### src/rtl/generic_fifo_sc_prog_if.sv
// rtl/generic_fifo_sc_prog_if.sv - request/status bundle for the single-clock programmable FIFO
interface generic_fifo_sc_prog_if #(
    parameter int DW = 8,
    parameter int AW = 4
);
    logic          clr;
    logic [DW-1:0] din;
    logic          we;
    logic          re;
    logic [AW:0]   af_thr;
    logic [AW:0]   ae_thr;
    logic [DW-1:0] dout;
    logic          full;
    logic          empty;
    logic          full_n;
    logic          empty_n;
    logic [AW:0]   cnt;
    logic [1:0]    level;
    logic          ovf;
    logic          udf;

    modport master (
        output clr, din, we, re, af_thr, ae_thr,
        input  dout, full, empty, full_n, empty_n, cnt, level, ovf, udf
    );

    modport slave (
        input  clr, din, we, re, af_thr, ae_thr,
        output dout, full, empty, full_n, empty_n, cnt, level, ovf, udf
    );
endinterface

### src/rtl/generic_fifo_sc_prog.sv
// rtl/generic_fifo_sc_prog.sv - single-clock FIFO with programmable almost-full/almost-empty and sticky errors
module generic_fifo_sc_prog #(
    parameter int DW   = 8,
    parameter int AW   = 4,
    parameter int FWFT = 0
) (
    input logic                    clk,
    input logic                    rst,
    generic_fifo_sc_prog_if.slave  f
);
    localparam int          D     = 1 << AW;
    localparam logic [AW:0] D_CNT = (AW+1)'(D);
    localparam logic [AW:0] Q1    = (AW+1)'(D / 4);
    localparam logic [AW:0] Q2    = (AW+1)'(D / 2);
    localparam logic [AW:0] Q3    = (AW+1)'((3 * D) / 4);

    logic [DW-1:0] mem [D];
    logic [AW-1:0] wr_ptr;
    logic [AW-1:0] rd_ptr;
    logic [AW:0]   cnt_q;
    logic [DW-1:0] dout_q;
    logic          ovf_q;
    logic          udf_q;
    logic          full_i;
    logic          empty_i;
    logic          wr_ok;
    logic          rd_ok;

    // Flags come only from the registered count; pointers carry no wrap bit.
    assign full_i  = (cnt_q == D_CNT);
    assign empty_i = (cnt_q == '0);
    assign wr_ok   = f.we & ~full_i & ~f.clr;
    assign rd_ok   = f.re & ~empty_i & ~f.clr;

    always_ff @(posedge clk) begin
        if (wr_ok) begin
            mem[wr_ptr] <= f.din;
        end
    end

    always_ff @(posedge clk or negedge rst) begin
        if (!rst) begin
            wr_ptr <= '0;
            rd_ptr <= '0;
            cnt_q  <= '0;
            dout_q <= '0;
            ovf_q  <= 1'b0;
            udf_q  <= 1'b0;
        end else if (f.clr) begin
            wr_ptr <= '0;
            rd_ptr <= '0;
            cnt_q  <= '0;
            dout_q <= '0;
            ovf_q  <= 1'b0;
            udf_q  <= 1'b0;
        end else begin
            if (wr_ok) wr_ptr <= wr_ptr + AW'(1);
            if (rd_ok) rd_ptr <= rd_ptr + AW'(1);
            case ({wr_ok, rd_ok})
                2'b10:   cnt_q <= cnt_q + (AW+1)'(1);
                2'b01:   cnt_q <= cnt_q - (AW+1)'(1);
                default: cnt_q <= cnt_q;
            endcase
            if (f.we && full_i)  ovf_q <= 1'b1;
            if (f.re && empty_i) udf_q <= 1'b1;
            if (rd_ok)           dout_q <= mem[rd_ptr];
        end
    end

    // FWFT shows the head word combinationally; zero while nothing is held.
    generate
        if (FWFT != 0) begin : g_fwft
            assign f.dout = empty_i ? '0 : mem[rd_ptr];
        end else begin : g_std
            assign f.dout = dout_q;
        end
    endgenerate

    always_comb begin
        f.level = 2'd3;
        if (cnt_q < Q1)      f.level = 2'd0;
        else if (cnt_q < Q2) f.level = 2'd1;
        else if (cnt_q < Q3) f.level = 2'd2;
    end

    assign f.cnt     = cnt_q;
    assign f.full    = full_i;
    assign f.empty   = empty_i;
    assign f.full_n  = (cnt_q >= f.af_thr);
    assign f.empty_n = (cnt_q <= f.ae_thr);
    assign f.ovf     = ovf_q;
    assign f.udf     = udf_q;
endmodule

### src/flat_wrapper.sv
// flat-port wrapper written by rule: the top's interface ports become plain ports
module generic_fifo_sc_prog_flat 
#(
    parameter int DW   = 8,
    parameter int AW   = 4,
    parameter int FWFT = 0
)
  (clk, rst, f_clr, f_din, f_we, f_re, f_af_thr, f_ae_thr, f_dout, f_full, f_empty, f_full_n, f_empty_n, f_cnt, f_level, f_ovf, f_udf);
  generic_fifo_sc_prog_if #(.DW(DW), .AW(AW)) f_i ();
  input logic clk;
  input logic rst;
  input wire logic [$bits(f_i.clr)-1:0] f_clr;
  input wire logic [$bits(f_i.din)-1:0] f_din;
  input wire logic [$bits(f_i.we)-1:0] f_we;
  input wire logic [$bits(f_i.re)-1:0] f_re;
  input wire logic [$bits(f_i.af_thr)-1:0] f_af_thr;
  input wire logic [$bits(f_i.ae_thr)-1:0] f_ae_thr;
  output wire logic [$bits(f_i.dout)-1:0] f_dout;
  output wire logic [$bits(f_i.full)-1:0] f_full;
  output wire logic [$bits(f_i.empty)-1:0] f_empty;
  output wire logic [$bits(f_i.full_n)-1:0] f_full_n;
  output wire logic [$bits(f_i.empty_n)-1:0] f_empty_n;
  output wire logic [$bits(f_i.cnt)-1:0] f_cnt;
  output wire logic [$bits(f_i.level)-1:0] f_level;
  output wire logic [$bits(f_i.ovf)-1:0] f_ovf;
  output wire logic [$bits(f_i.udf)-1:0] f_udf;
  assign f_i.clr = f_clr;
  assign f_i.din = f_din;
  assign f_i.we = f_we;
  assign f_i.re = f_re;
  assign f_i.af_thr = f_af_thr;
  assign f_i.ae_thr = f_ae_thr;
  assign f_dout = f_i.dout;
  assign f_full = f_i.full;
  assign f_empty = f_i.empty;
  assign f_full_n = f_i.full_n;
  assign f_empty_n = f_i.empty_n;
  assign f_cnt = f_i.cnt;
  assign f_level = f_i.level;
  assign f_ovf = f_i.ovf;
  assign f_udf = f_i.udf;
  generic_fifo_sc_prog #(.DW(DW), .AW(AW), .FWFT(FWFT)) u_core (.clk(clk), .rst(rst), .f(f_i));
endmodule
### config.mk
export PLATFORM = asap7
export DESIGN_NAME = generic_fifo_sc_prog_flat
export DESIGN_NICKNAME = d
export VERILOG_FILES = /design/src/rtl/generic_fifo_sc_prog_if.sv /design/src/rtl/generic_fifo_sc_prog.sv /design/src/flat_wrapper.sv
export SDC_FILE = /design/constraint.sdc
export NUM_CORES = 1
export LEC_CHECK = 0
export BUFFER_PORTS_ARGS = -buffer_cell BUFx4_ASAP7_75t_R
export CORE_ASPECT_RATIO = 1.25
export CORE_UTILIZATION = 50
export CORNER = WC
export DETAILED_ROUTE_END_ITERATION = 12
export PLACE_DENSITY = 0.68
export REMOVE_ABC_BUFFERS = 1
export SYNTH_ARGS = -nofsm -noshare
export SYNTH_HDL_FRONTEND = slang
export SYNTH_SLANG_ARGS = --single-unit
### constraint.sdc
# times in ps, capacitances in fF
create_clock -name clk -period 680 [get_ports clk]
set_clock_uncertainty 20 [all_clocks]
set_input_delay 136 -clock clk [delete_from_list [all_inputs] [get_ports clk]]
set_output_delay 136 -clock clk [all_outputs]
set_load 5 [all_outputs]
# Word level (Yosys, flattened, before mapping)

Memories as Yosys holds them, arrays and structs flattened.
Index checks and enable logic that the tools add are counted.

Logic and storage cells: 51
Output and inout bits: 21
Latch bits: 0
Memories kept: 1
Bits in read-only memories: 0
Bits of input ports: 23
RAM bits: 128
Register bits: 23

Memories:

| memory     | depth | bits a word | rd ports | clocked after memory_dff | wr ports | RTL line                   | RTL |
|---|---|---|---|---|---|---|---|
| u_core.mem | 16    | 8           | 1        | 0                        | 1        | generic_fifo_sc_prog.sv:17 | `logic [DW-1:0] mem [D];` |

$add $sub $neg: 4
Multiply operators: 0
Bitwise operators: 7
Shift-type cells: 0
Divide/modulo/power cells: 0
Equal/unequal tests: 3
Magnitude comparators: 5
Mux-type cells: 17
Reductions and logical operators: 8

Operators by type and width:

| cell                                                                  | number |
|---|---|
| 4-bit 2-to-1 mux                                                      | 4 |
| 8-bit 2-to-1 mux                                                      | 2 |
| 5-bit by 4-bit < comparator with 1-bit output, second input constant  | 2 |
| 5-bit case mux with 2 select lines                                    | 1 |
| 4-bit by 1-bit adder with 4-bit output, second input constant         | 2 |
| 2-bit nonzero test                                                    | 4 |
| 1-bit 2-to-1 mux                                                      | 7 |
| 5-bit by 1-bit adder with 5-bit output, second input constant         | 1 |
| 5-bit equality test, second input constant                            | 1 |
| 5-bit >= comparator                                                   | 1 |
| 5-bit less-or-equal comparator                                        | 1 |
| 5-bit zero test                                                       | 1 |
| 5-bit by 3-bit < comparator with 1-bit output, second input constant  | 1 |
| 5-bit 2-to-1 mux                                                      | 1 |
| 5-bit by 1-bit subtractor with 5-bit output, second input constant    | 1 |
| 1-bit bitwise AND                                                     | 4 |
| 2-bit 2-to-1 mux                                                      | 2 |
| 1-bit NOT                                                             | 3 |
| 3-bit nonzero test                                                    | 1 |
| 2-bit by 1-bit equality test with 1-bit output, second input constant | 1 |
| 2-bit equality test, second input constant                            | 1 |
| 1-bit logical AND                                                     | 2 |

# Logic depth before layout (Yosys ltp)

Gate-level depths: netlist of run 1.

Depth after elaboration: 7
Depth in mapped cells: 11
Gate-level depth less buffers: 10

# Worst setup path after synthesis of run 1

Ideal clock, no wire load.

Kind: input-to-reg
Start point: input port f_re
End point: register u_core.cnt_q[4] (netlist: u_core.f.cnt[4])
Required time: 646.2 ps
Stages: 9
Data arrival time: 546.8 ps
Setup time: 13.8 ps
Slack: 99.4 ps
Cells stage by stage: INVx1 -> OR5x1 -> NAND2x1 -> FAx1 -> INVx1 -> AND3x1 -> NAND3x1 -> AO22x1 -> AO222x2

Longest elaborated chain between the ends: 5

RTL lines:

| what                                                                                         | RTL line                   | RTL |
|---|---|---|
| start: declaration                                                                           | flat_wrapper.sv:15         | `input wire logic [$bits(f_i.re)-1:0] f_re;` |
| 1-bit bitwise AND (*) (2 in a row)                                                           | generic_fifo_sc_prog.sv:33 | `assign rd_ok = f.re & ~empty_i & ~f.clr;` |
| 2-bit by 1-bit equality test with 1-bit output / 2-bit equality test (equally long branches) | generic_fifo_sc_prog.sv:59 | `case ({wr_ok, rd_ok})` |
| 5-bit case mux with 2 select lines                                                           | generic_fifo_sc_prog.sv:59 |  |
| 5-bit 2-to-1 mux                                                                             | generic_fifo_sc_prog.sv:49 | `end else if (f.clr) begin` |
| end signal: assignment                                                                       | generic_fifo_sc_prog.sv:60 | `2'b10: cnt_q <= cnt_q + (AW+1)'(1);` |
| end signal: assignment                                                                       | generic_fifo_sc_prog.sv:61 | `2'b01: cnt_q <= cnt_q - (AW+1)'(1);` |
| end signal: assignment                                                                       | generic_fifo_sc_prog.sv:62 | `default: cnt_q <= cnt_q;` |
| end: declaration                                                                             | generic_fifo_sc_prog.sv:20 | `logic [AW:0] cnt_q;` |

Every way passes the cells marked *; elsewhere a longest branch is shown, timed or not.
A chain may end at the register's enable or synchronous reset.

# Worst setup path in the final report of run 1

Start point: register u_core.cnt_q[0] (netlist: u_core.f.cnt[0])
End point: output port f_empty_n

Longest elaborated chain between the ends: 1

RTL lines:

| what                           | RTL line                   | RTL |
|---|---|---|
| 5-bit less-or-equal comparator | generic_fifo_sc_prog.sv:90 | `assign f.empty_n = (cnt_q <= f.ae_thr);` |
| end: declaration               | flat_wrapper.sv:22         | `output wire logic [$bits(f_i.empty_n)-1:0] f_empty_n;` |

No other way between the ends.

==> results of run 1 <==
[cell type report]
cell class	instances	area [µm²]
Timing Repair Buffer	64	6.007
Clock inverter	8	1.312
Tap cell	122	3.558
Sequential cell	151	46.04
Clock buffer	24	6.065
Fill cell	1190	97.09
Tie cell	23	1.006
Inverter	88	3.937
Multi-Input combinational cell	558	53.77
[worst max path at each step]
stage / start / endpoint
after floorplan: u_core.rd_ptr[0]$_DFFE_PN0P_ / u_core.f.dout[0]$_DFFE_PN0P_
after global placement: f_clr / u_core.f.cnt[4]$_DFFE_PN0P_
after detailed placement: f_clr / u_core.f.cnt[4]$_DFFE_PN0P_
after CTS: u_core.f.cnt[0]$_DFFE_PN0P_ / f_empty_n
after global routing: u_core.f.cnt[0]$_DFFE_PN0P_ / f_empty_n
final: u_core.f.cnt[0]$_DFFE_PN0P_ / f_empty_n
[registers in the layout, indices dropped and copies added, names as in the netlist]
name and count:
u_core.f.cnt 5, u_core.f.dout 8, u_core.f.ovf 1, u_core.f.udf 1
u_core.mem 128, u_core.rd_ptr 4, u_core.wr_ptr 4
[worst reg2reg max path, stage delays in order, from the launching register on]
cell and delay [ps]:
DFFASRHQNx1 106, BUFx2 48, AND4x2 66, OR4x1 54
NAND2x1 38, FAx1 48, INVx1 35, FAx1 52
INVx1 31, AO21x1 40, AOI21x1 18, AO221x1 33
[metrics by stage]
step	util (%)	hold slack, ps	TNS, ps	area [µm²]
finish	55.62	23.88	0	121.7
global route	55.62	18.06	0	121.7
CTS	55.62	21.41	0	121.7
detailed placement	52.19	76.83	0	114.2
global placement	52.19	76.34	0	114.2
floorplan	-	74.63	-2413	104.8
[report_power, final]
part	internal, mW	switching [mW]
clock	0.158	0.0903
combinational	0.132	0.130
sequential	0.251	0.0248
total	0.541	0.245
[cell families (layout without fill, tap and decap cells)]
logic type               after synthesis  count (layout)  synth area share, %
flip-flops                           151             151                41.26
adder cells (fa/ha/maj)                7               7               0.9537
XOR/XNOR                               2               2               0.2874
buffers and inverters                167             184                10.52
other                                  1              23              0.03920
AO/OA/AOI/OAI                        248             248                22.62
AND/OR/NAND/NOR                      301             301                24.33
[Yosys cell counts (all sizes together) (20+ instances only)]
cell type	count	area (µm²)
NOR2	93	8.136
OA21	49	5.001
OR3	26	2.274
DFFASRHQN	23	8.719
OA211	59	6.882
BUF	79	7.800
AO21	116	10.15
INV	88	3.937
AND4	21	2.158
NAND2	108	9.506
AND3	20	1.750
DFFHQN	128	37.32
[per-layer routing]
metal  GRT usage [%]  vias to the layer above  share of wire, %
M7                 0                        -                 0
M6                 0                        0                 0
M5             3.016                        0               2.9
M4             2.044                       45               7.4
M3             19.52                      334                49
M2             22.52                     4126                41
M1                 -                     2961                 -
[what timing repair did]
item                       CTS  global route
setup buffers                1             1
hold endpoints to repair     4             0
hold buffers                 1             0
setup endpoints to repair    2             2
==> impl_metrics.tcl, run 1 <==
set metrics [dict create \
    vias_per_cell 7.193 \
    cts_resized 0 \
    io_pins 44 \
    htreeDepth 4 \
    critical_path_class "flop to output port" \
    grt.total_usage_pct 9.641 \
    hpwl_mm 1.458 \
    ir_drop_mv 2.271 \
    syn_area_um2 111.6 \
    hp-class "input pin to async pin" \
    row_count 61 \
    cp_top_family "adder cells" \
    startpoint_type "flop" \
    gr-total-overflow 0 \
    dp_cells 1004 \
    port_buffers 43 \
    synth_cell_types 37 \
    wl_m3_mm 1.078 \
    synthFlopType "DFFHQNx1" \
    fin_cells 1038 \
    initial_core_util_pct 51.01 \
    cts.sinks 151 \
    die_area_um2 287.3 \
    clkSlewWorstSetupHoldPaths_ps 25 \
    worst_pin_slew_ps 243.8 \
    status "finished, final reports clean" \
    dr.pass1.iters 4 \
    drt-total-wl_mm 2.207 \
    worstReg2RegStart "u_core.f.cnt[0]$_DFFE_PN0P_" \
    finalSetupViolCount 0 \
    dr_wl_m4_um 164 \
    grt_pass1_vias 6775 \
    drc 0 \
    m2_length_um 900 \
    postLayoutSetupSlackWorst_ps 22.09 \
    drt-initial-drc-count 214 \
    timing.final.max_slew_violations 0 \
    drive_gt1_share_pct 25.44 \
    routabilityCongestion 0.6128 \
    seq_area_frac_synth_pct 41.26 \
    yosysWarnings 1 \
    cpMaxStageDelayCell "DFFASRHQNx1" \
    critPathMaxFanout 5 \
    cts_tree "built" \
    slowest_delay_ps 113 \
    clock_latency_ps 126 \
    async_flop_share_pct 15.23 \
    max_slew_margin_pct 23.80 \
    path_buf_inv 1 \
    die_h_um 18.70 \
    crit_top_cell "MAJx2" \
    crit_cells 6 \
    synthCells 877 \
    p_leak_nw 1469 \
    ff2ff_setup_slack_ps 59 \
    ys_ff_latch 151 \
    drtAntennaViolNets 0 \
    pre_cts_ws_ps 62.11 \
    vias 7466 \
    layout_commonest_cell "DFFHQNx1" \
    post-route-period-util_pct 96.75 \
    area_delta_synth_final_pct 9.054 \
    syn_area_per_cell_um2 0.1272 \
    timing.fmax_mhz 1520 \
    period_needed_ps 657.9 \
    cts-root-to-sink-buffers 2 \
    die-width_um 15.36 \
    p_total_uw 787.8 \
    end_kind "output port" \
    mostFrequentLayoutCells "128 x DFFHQNx1, 116 x AO21x1, 107 x NAND2x1" \
    numCtsBuffers 17 \
    n_antenna_cell 0 \
    grt_max_degree 72 \
    grt_setup_unrepaired "no" \
    cap_violations 0 \
    powerDensity_nw_per_um2 6473 \
    grt_pass1_wl_mm 3.465 \
    path_cells "OR2x2, MAJx2, MAJx2, MAJx2, MAJx2, BUFx4" \
    root_buffer "BUFx4" \
    r2r_cells 11 \
    coreArea_um2 218.8 \
    hold_viol_final 0 \
    nets 928 \
    r2r-end "u_core.f.cnt[3]$_DFFE_PN0P_" \
    wl_per_cell_um 2.126 \
    worstPathRequired_ps 524 \
    arrival_ps 502 \
]
No activity file was read; power rests on OpenSTA's default activity.
==> inputs of run 2 (changes only) <==
--- a/config.mk
+++ b/config.mk
@@ -5,6 +5,8 @@
 export SDC_FILE = /design/constraint.sdc
 export NUM_CORES = 1
 export LEC_CHECK = 0
+export ABC_AREA = 1
+export ABC_CLOCK_PERIOD_IN_PS = 680
 export BUFFER_PORTS_ARGS = -buffer_cell BUFx4_ASAP7_75t_R
 export CORE_ASPECT_RATIO = 1.25
 export CORE_UTILIZATION = 50
==> impl_metrics.tcl, run 2 <==
set metrics [dict create \
    status "finished, final reports clean" \
    ir_drop_mv 2.198 \
    io_pins 44 \
    finalSetupViolCount 0 \
    clkSlewWorstSetupHoldPaths_ps 24 \
    switching_power_uw 256.9 \
    nets 879 \
    root_buffer "BUFx4" \
    clockPowerShare_pct 27.4 \
    comb_power_share_pct 34.1 \
    seq_area_frac_synth_pct 40.90 \
    end_kind "output port" \
    worst_pin_slew_ps 274.4 \
    syn_area_um2 112.6 \
    slowest_delay_ps 122 \
    drive_gt1_share_pct 15.92 \
    ys_ff_latch 151 \
    ys_top_cells_by_area "DFFHQNx1 33%, OAI21x1 16%, NAND2x1 12%, DFFASRHQNx1 7.7%, AO21x1 4.1%" \
    max_slew_margin_pct 14.26 \
    wl_per_cell_um 2.185 \
    grt.total_usage_pct 9.349 \
    critical_path_class "flop to output port" \
    cts_tree "built" \
    final_util_pct 55.21 \
    mostFrequentLayoutCells "156 x OAI21x1, 155 x NAND2x1, 128 x DFFHQNx1" \
    pwr-share-seq_pct 38.4 \
    timing.fmax_mhz 1563 \
    cap_violations 0 \
    gr-total-overflow 0 \
    path_cells "BUFx2, AO22x1, AO21x1, OAI21x1, MAJx2, BUFx4" \
    drc 0 \
    die_h_um 18.78 \
    hold_viol_final 0 \
    htreeDepth 4 \
    wl_m3_mm 1.177 \
    yosysMostFrequentCell "OAI21x1" \
    worstPathRequired_ps 524 \
    grt_setup_unrepaired "no" \
    routabilityCongestion 0.5834 \
    intPower_uw 488.3 \
    grt_pass1_wl_mm 3.406 \
    async_flop_share_pct 15.23 \
    cts.sinks 151 \
    startpoint_type "flop" \
    syn_area_per_cell_um2 0.1395 \
    post-route-period-util_pct 94.11 \
    n_antenna_cell 0 \
    drtAntennaViolNets 0 \
    arrival_ps 484 \
    p_sw_share_pct 34.41 \
    top_register "u_core.mem" \
    synth_top_area_share_pct 33.15 \
    synth_cell_types 39 \
    powerDensity_nw_per_um2 6132 \
    cts_resized 0 \
    area_delta_synth_final_pct 8.158 \
    vias 7027 \
    yosysTopAreaCell "DFFHQNx1" \
    coreArea_um2 220.6 \
    drt-total-wl_mm 2.161 \
    grt_max_degree 35 \
    hp-class "input pin to flop" \
    cpMaxStageDelayCell "DFFASRHQNx1" \
    die-width_um 15.42 \
    synthCells 807 \
    clock_latency_ps 125 \
    die_area_um2 289.5 \
    timing.final.max_slew_violations 0 \
    cts-root-to-sink-buffers 2 \
    numCtsBuffers 17 \
    m2_length_um 810 \
    dr.pass1.iters 4 \
    fillers 1102 \
    row_count 61 \
    dr_wl_m4_um 138 \
    p_leak_nw 1438 \
    dp_cells 956 \
    yosysWarnings 1 \
    layout_commonest_cell "OAI21x1" \
    grt_pass1_vias 6772 \
    hpwl_mm 1.547 \
    drt-initial-drc-count 150 \
    period_needed_ps 639.9 \
    top_layer "M5" \
    initial_core_util_pct 51.04 \
    synth.cells.most_frequent "156 x OAI21x1, 155 x NAND2x1, 128 x DFFHQNx1, 75 x INVx1, 53 x AO21x1" \
    critPathMaxFanout 6 \
    vias_per_cell 7.105 \
    port_buffers 43 \
    synthFlopType "DFFHQNx1" \
    largest_reg_flops 128 \
    fin_cells 989 \
]
## run 2: kinds of logic after synthesis
logic type / count (synthesis) / synth area share (%)
compound gates: 290 / 30.41
simple gates: 225 / 18.53
flops: 151 / 40.90
buf+inv: 133 / 9.104
fa+ha+maj: 4 / 0.5957
xor+xnor: 3 / 0.4274
other cells: 1 / 0.03885
## run 2: final timing paths
| kind | from | end | slack (ps) | depth (start not counted) |
|---|---|---|---|---|
| setup / recovery | u_core.f.cnt[3]$_DFFE_PN0P_ | f_full_n | 40 | 6 |
| hold reg to reg | u_core.mem[12][1]$_DFFE_PP_ | u_core.mem[12][1]$_DFFE_PP_ | 56 | 1 |
| max in group asynchronous | rst | u_core.f.dout[7]$_DFFE_PN0P_ | 571 | 2 |
| setup reg to reg | u_core.f.cnt[2]$_DFFE_PN0P_ | u_core.f.cnt[3]$_DFFE_PN0P_ | 54 | 10 |
| min in group asynchronous | rst | u_core.f.cnt[0]$_DFFE_PN0P_ | 27 | 2 |
| hold / removal | f_clr | u_core.wr_ptr[3]$_DFFE_PN0P_ | 19 | 2 |
## run 2: area by class of cell
| type | instances | area [µm²] | area share (%) |
|---|---|---|---|
| timing repair buffer | 61 | 5.803 | 4.765 |
| sequential | 151 | 46.04 | 37.81 |
| clock buffer | 25 | 5.016 | 4.119 |
| multi-input combinational | 522 | 56.25 | 46.19 |
| tap | 122 | 3.558 | 2.921 |
| inverter | 78 | 3.485 | 2.862 |
| clock inverter | 7 | 0.6124 | 0.5029 |
| tie | 23 | 1.006 | 0.8262 |
## run 2: repair_timing
action,CTS,global route
hold buffers,0,1
endpoints found under the hold margin,0,3
setup endpoints to repair,0,0
setup buffers,0,0
## run 2: power by group through the flow
stage	clock, mW	sequential [mW]	combinational [mW]
after floorplan	0	0.298	0.192
after detailed placement	0	0.294	0.257
final	0.205	0.287	0.255
after CTS	0.207	0.287	0.257
after global placement	0	0.293	0.255
after global routing	0.214	0.289	0.268
## run 2: critical path, delay by kind of cell, from the launching register on
family,cells,cell delay (ps)
compound gates,3,98
flops,1,122
buf+inv,2,104
fa+ha+maj,1,36
## run 2: per-stage QoR
step	cell area, µm²	TNS, ps	worst slack, ps	hold WS [ps]	power (mW)
floorplan	106.8	-939.1	-144.9	52.94	0.4902
CTS	121.7	0	37.51	1.687	0.7512
finish	121.8	0	40.08	18.86	0.7467
global placement	116.1	0	29.84	54.91	0.5476
global route	121.8	0	25.07	14.48	0.7707
detailed placement	116.1	0	20.88	55.80	0.5503
## run 2: metal layers
metal	global-route usage, %	vias up
M2	19.42	3979
M1	-	2746
M6	0	0
M3	21.44	275
M4	2.158	27
M7	0	-
M5	2.021	0
==> inputs of run 3 (changes only) <==
--- a/config.mk
+++ b/config.mk
@@ -9,10 +9,12 @@
 export ABC_CLOCK_PERIOD_IN_PS = 680
 export BUFFER_PORTS_ARGS = -buffer_cell BUFx4_ASAP7_75t_R
 export CORE_ASPECT_RATIO = 1.25
+export CORE_MARGIN = 2
 export CORE_UTILIZATION = 50
 export CORNER = WC
 export DETAILED_ROUTE_END_ITERATION = 12
 export PLACE_DENSITY = 0.68
+export RECOVER_POWER = 25
 export REMOVE_ABC_BUFFERS = 1
 export SYNTH_ARGS = -nofsm -noshare
 export SYNTH_HDL_FRONTEND = slang
==> impl_metrics.tcl, run 3 (same netlist as run 2, synthesis figures left out) <==
set metrics [dict create \
    nets 878 \
    fin_cells 988 \
    multi_input_area_um2 56.19 \
    wl_per_cell_um 2.353 \
    grt_setup_unrepaired "no" \
    finalSetupViolCount 0 \
    tns_ps 0 \
    drt-total-wl_mm 2.325 \
    cpMaxStageDelayCell "DFFASRHQNx1" \
    numCtsBuffers 17 \
    cts-root-to-sink-buffers 2 \
    holdBufCountCts 0 \
    die-width_um 17.42 \
    powerDensity_nw_per_um2 6270 \
    drt-initial-drc-count 131 \
    timing.final.max_slew_violations 0 \
    grt.total_usage_pct 7.890 \
    die_h_um 20.78 \
    fillers 1121 \
    post_dp_cell_area_um2 116.0 \
    post-route-period-util_pct 93.85 \
    clkSlewWorstSetupHoldPaths_ps 23 \
    cap_violations 0 \
    die_area_um2 361.9 \
    startpoint_type "flop" \
    path_buf_inv 2 \
    end_kind "output port" \
    cp_top_family "flip-flops" \
    drc 0 \
    row_count 61 \
    routabilityCongestion 0.5745 \
    io_pins 44 \
    gr-total-overflow 0 \
    dp_cells 956 \
    final_area_um2 122.2 \
    cts_resized 0 \
    cts_tree "built" \
    pre_cts_ws_ps 32.77 \
    arrival_ps 482 \
    htreeDepth 4 \
    clock_latency_ps 126 \
    drive_gt1_share_pct 15.59 \
    period_needed_ps 638.2 \
    largest_reg_flops 128 \
    critical_path_class "flop to output port" \
    postLayoutSetupSlackWorst_ps 41.84 \
    root_buffer "BUFx4" \
    worstPathRequired_ps 524 \
    vias 7266 \
    p_leak_nw 1448 \
    drtAntennaViolNets 0 \
    hold_viol_final 0 \
    grt_max_degree 35 \
    hp-class "input pin to flop" \
    cts.sinks 151 \
    path_cells "BUFx2, AO22x1, AO21x1, OAI21x1, MAJx2, BUFx4" \
    grt_pass1_wl_mm 3.605 \
    area_delta_synth_final_pct 8.573 \
    worst_pin_slew_ps 213.7 \
    port_buffers 43 \
    seqCellArea_um2 46.04 \
    vias_per_cell 7.354 \
    max_slew_margin_pct 33.23 \
    postCtsSetupRepairBufs 0 \
    grt_pass1_vias 6653 \
    n_antenna_cell 0 \
    slowest_delay_ps 122 \
    status "finished, final reports clean" \
    initial_core_util_pct 51.25 \
    mostFrequentLayoutCells "156 x NAND2x1, 156 x OAI21x1, 128 x DFFHQNx1" \
    p_total_uw 766.5 \
    coreArea_um2 219.7 \
    timing.fmax_mhz 1567 \
    top_register "u_core.mem" \
    dr.pass1.iters 4 \
    critPathMaxFanout 6 \
    ir_drop_mv 2.551 \
    hpwl_mm 1.623 \
]
run 3: per-layer routing:
metal	track usage, %	wire [µm]	vias to the layer above
M2	17.99	900	4098
M7	0	0	-
M6	0	0	0
M1	-	-	2744
M3	16.82	1208	382
M5	1.775	41	0
M4	1.516	175	42
run 3: per-stage QoR:
step | util (%) | hold WS (ps)
CTS | 55.69 | 3.550
finish | 55.64 | 20.04
floorplan | - | 52.94
global route | 55.64 | 15.70
detailed placement | 52.81 | 55.89
global placement | 52.81 | 55.08
run 3: path summary, 6_finish.rpt:
check	from	slack, ps	end	cells past startpoint
max in group asynchronous	rst	568	u_core.f.dout[5]$_DFFE_PN0P_	1
max	u_core.f.cnt[3]$_DFFE_PN0P_	42	f_full_n	6
max reg2reg	u_core.f.cnt[2]$_DFFE_PN0P_	47	u_core.f.cnt[3]$_DFFE_PN0P_	10
min reg2reg	u_core.mem[13][4]$_DFFE_PP_	56	u_core.mem[13][4]$_DFFE_PP_	1
min in group asynchronous	rst	22	u_core.f.cnt[0]$_DFFE_PN0P_	1
min	f_clr	20	u_core.wr_ptr[3]$_DFFE_PN0P_	2
run 3: final cells by class:
cell class	count	share of cell area, %
clock buffer	27	4.795
clock inverter	5	0.3817
inverter	78	2.839
multi-input combinational	522	45.97
sequential	151	37.67
tap	122	2.910
tie	23	0.8230
timing repair buffer	60	4.616
run 3: power by group:
group / internal [mW] / switching [mW]
clock: 0.145 / 0.0813
combinational: 0.103 / 0.148
sequential: 0.260 / 0.0280
total: 0.508 / 0.257
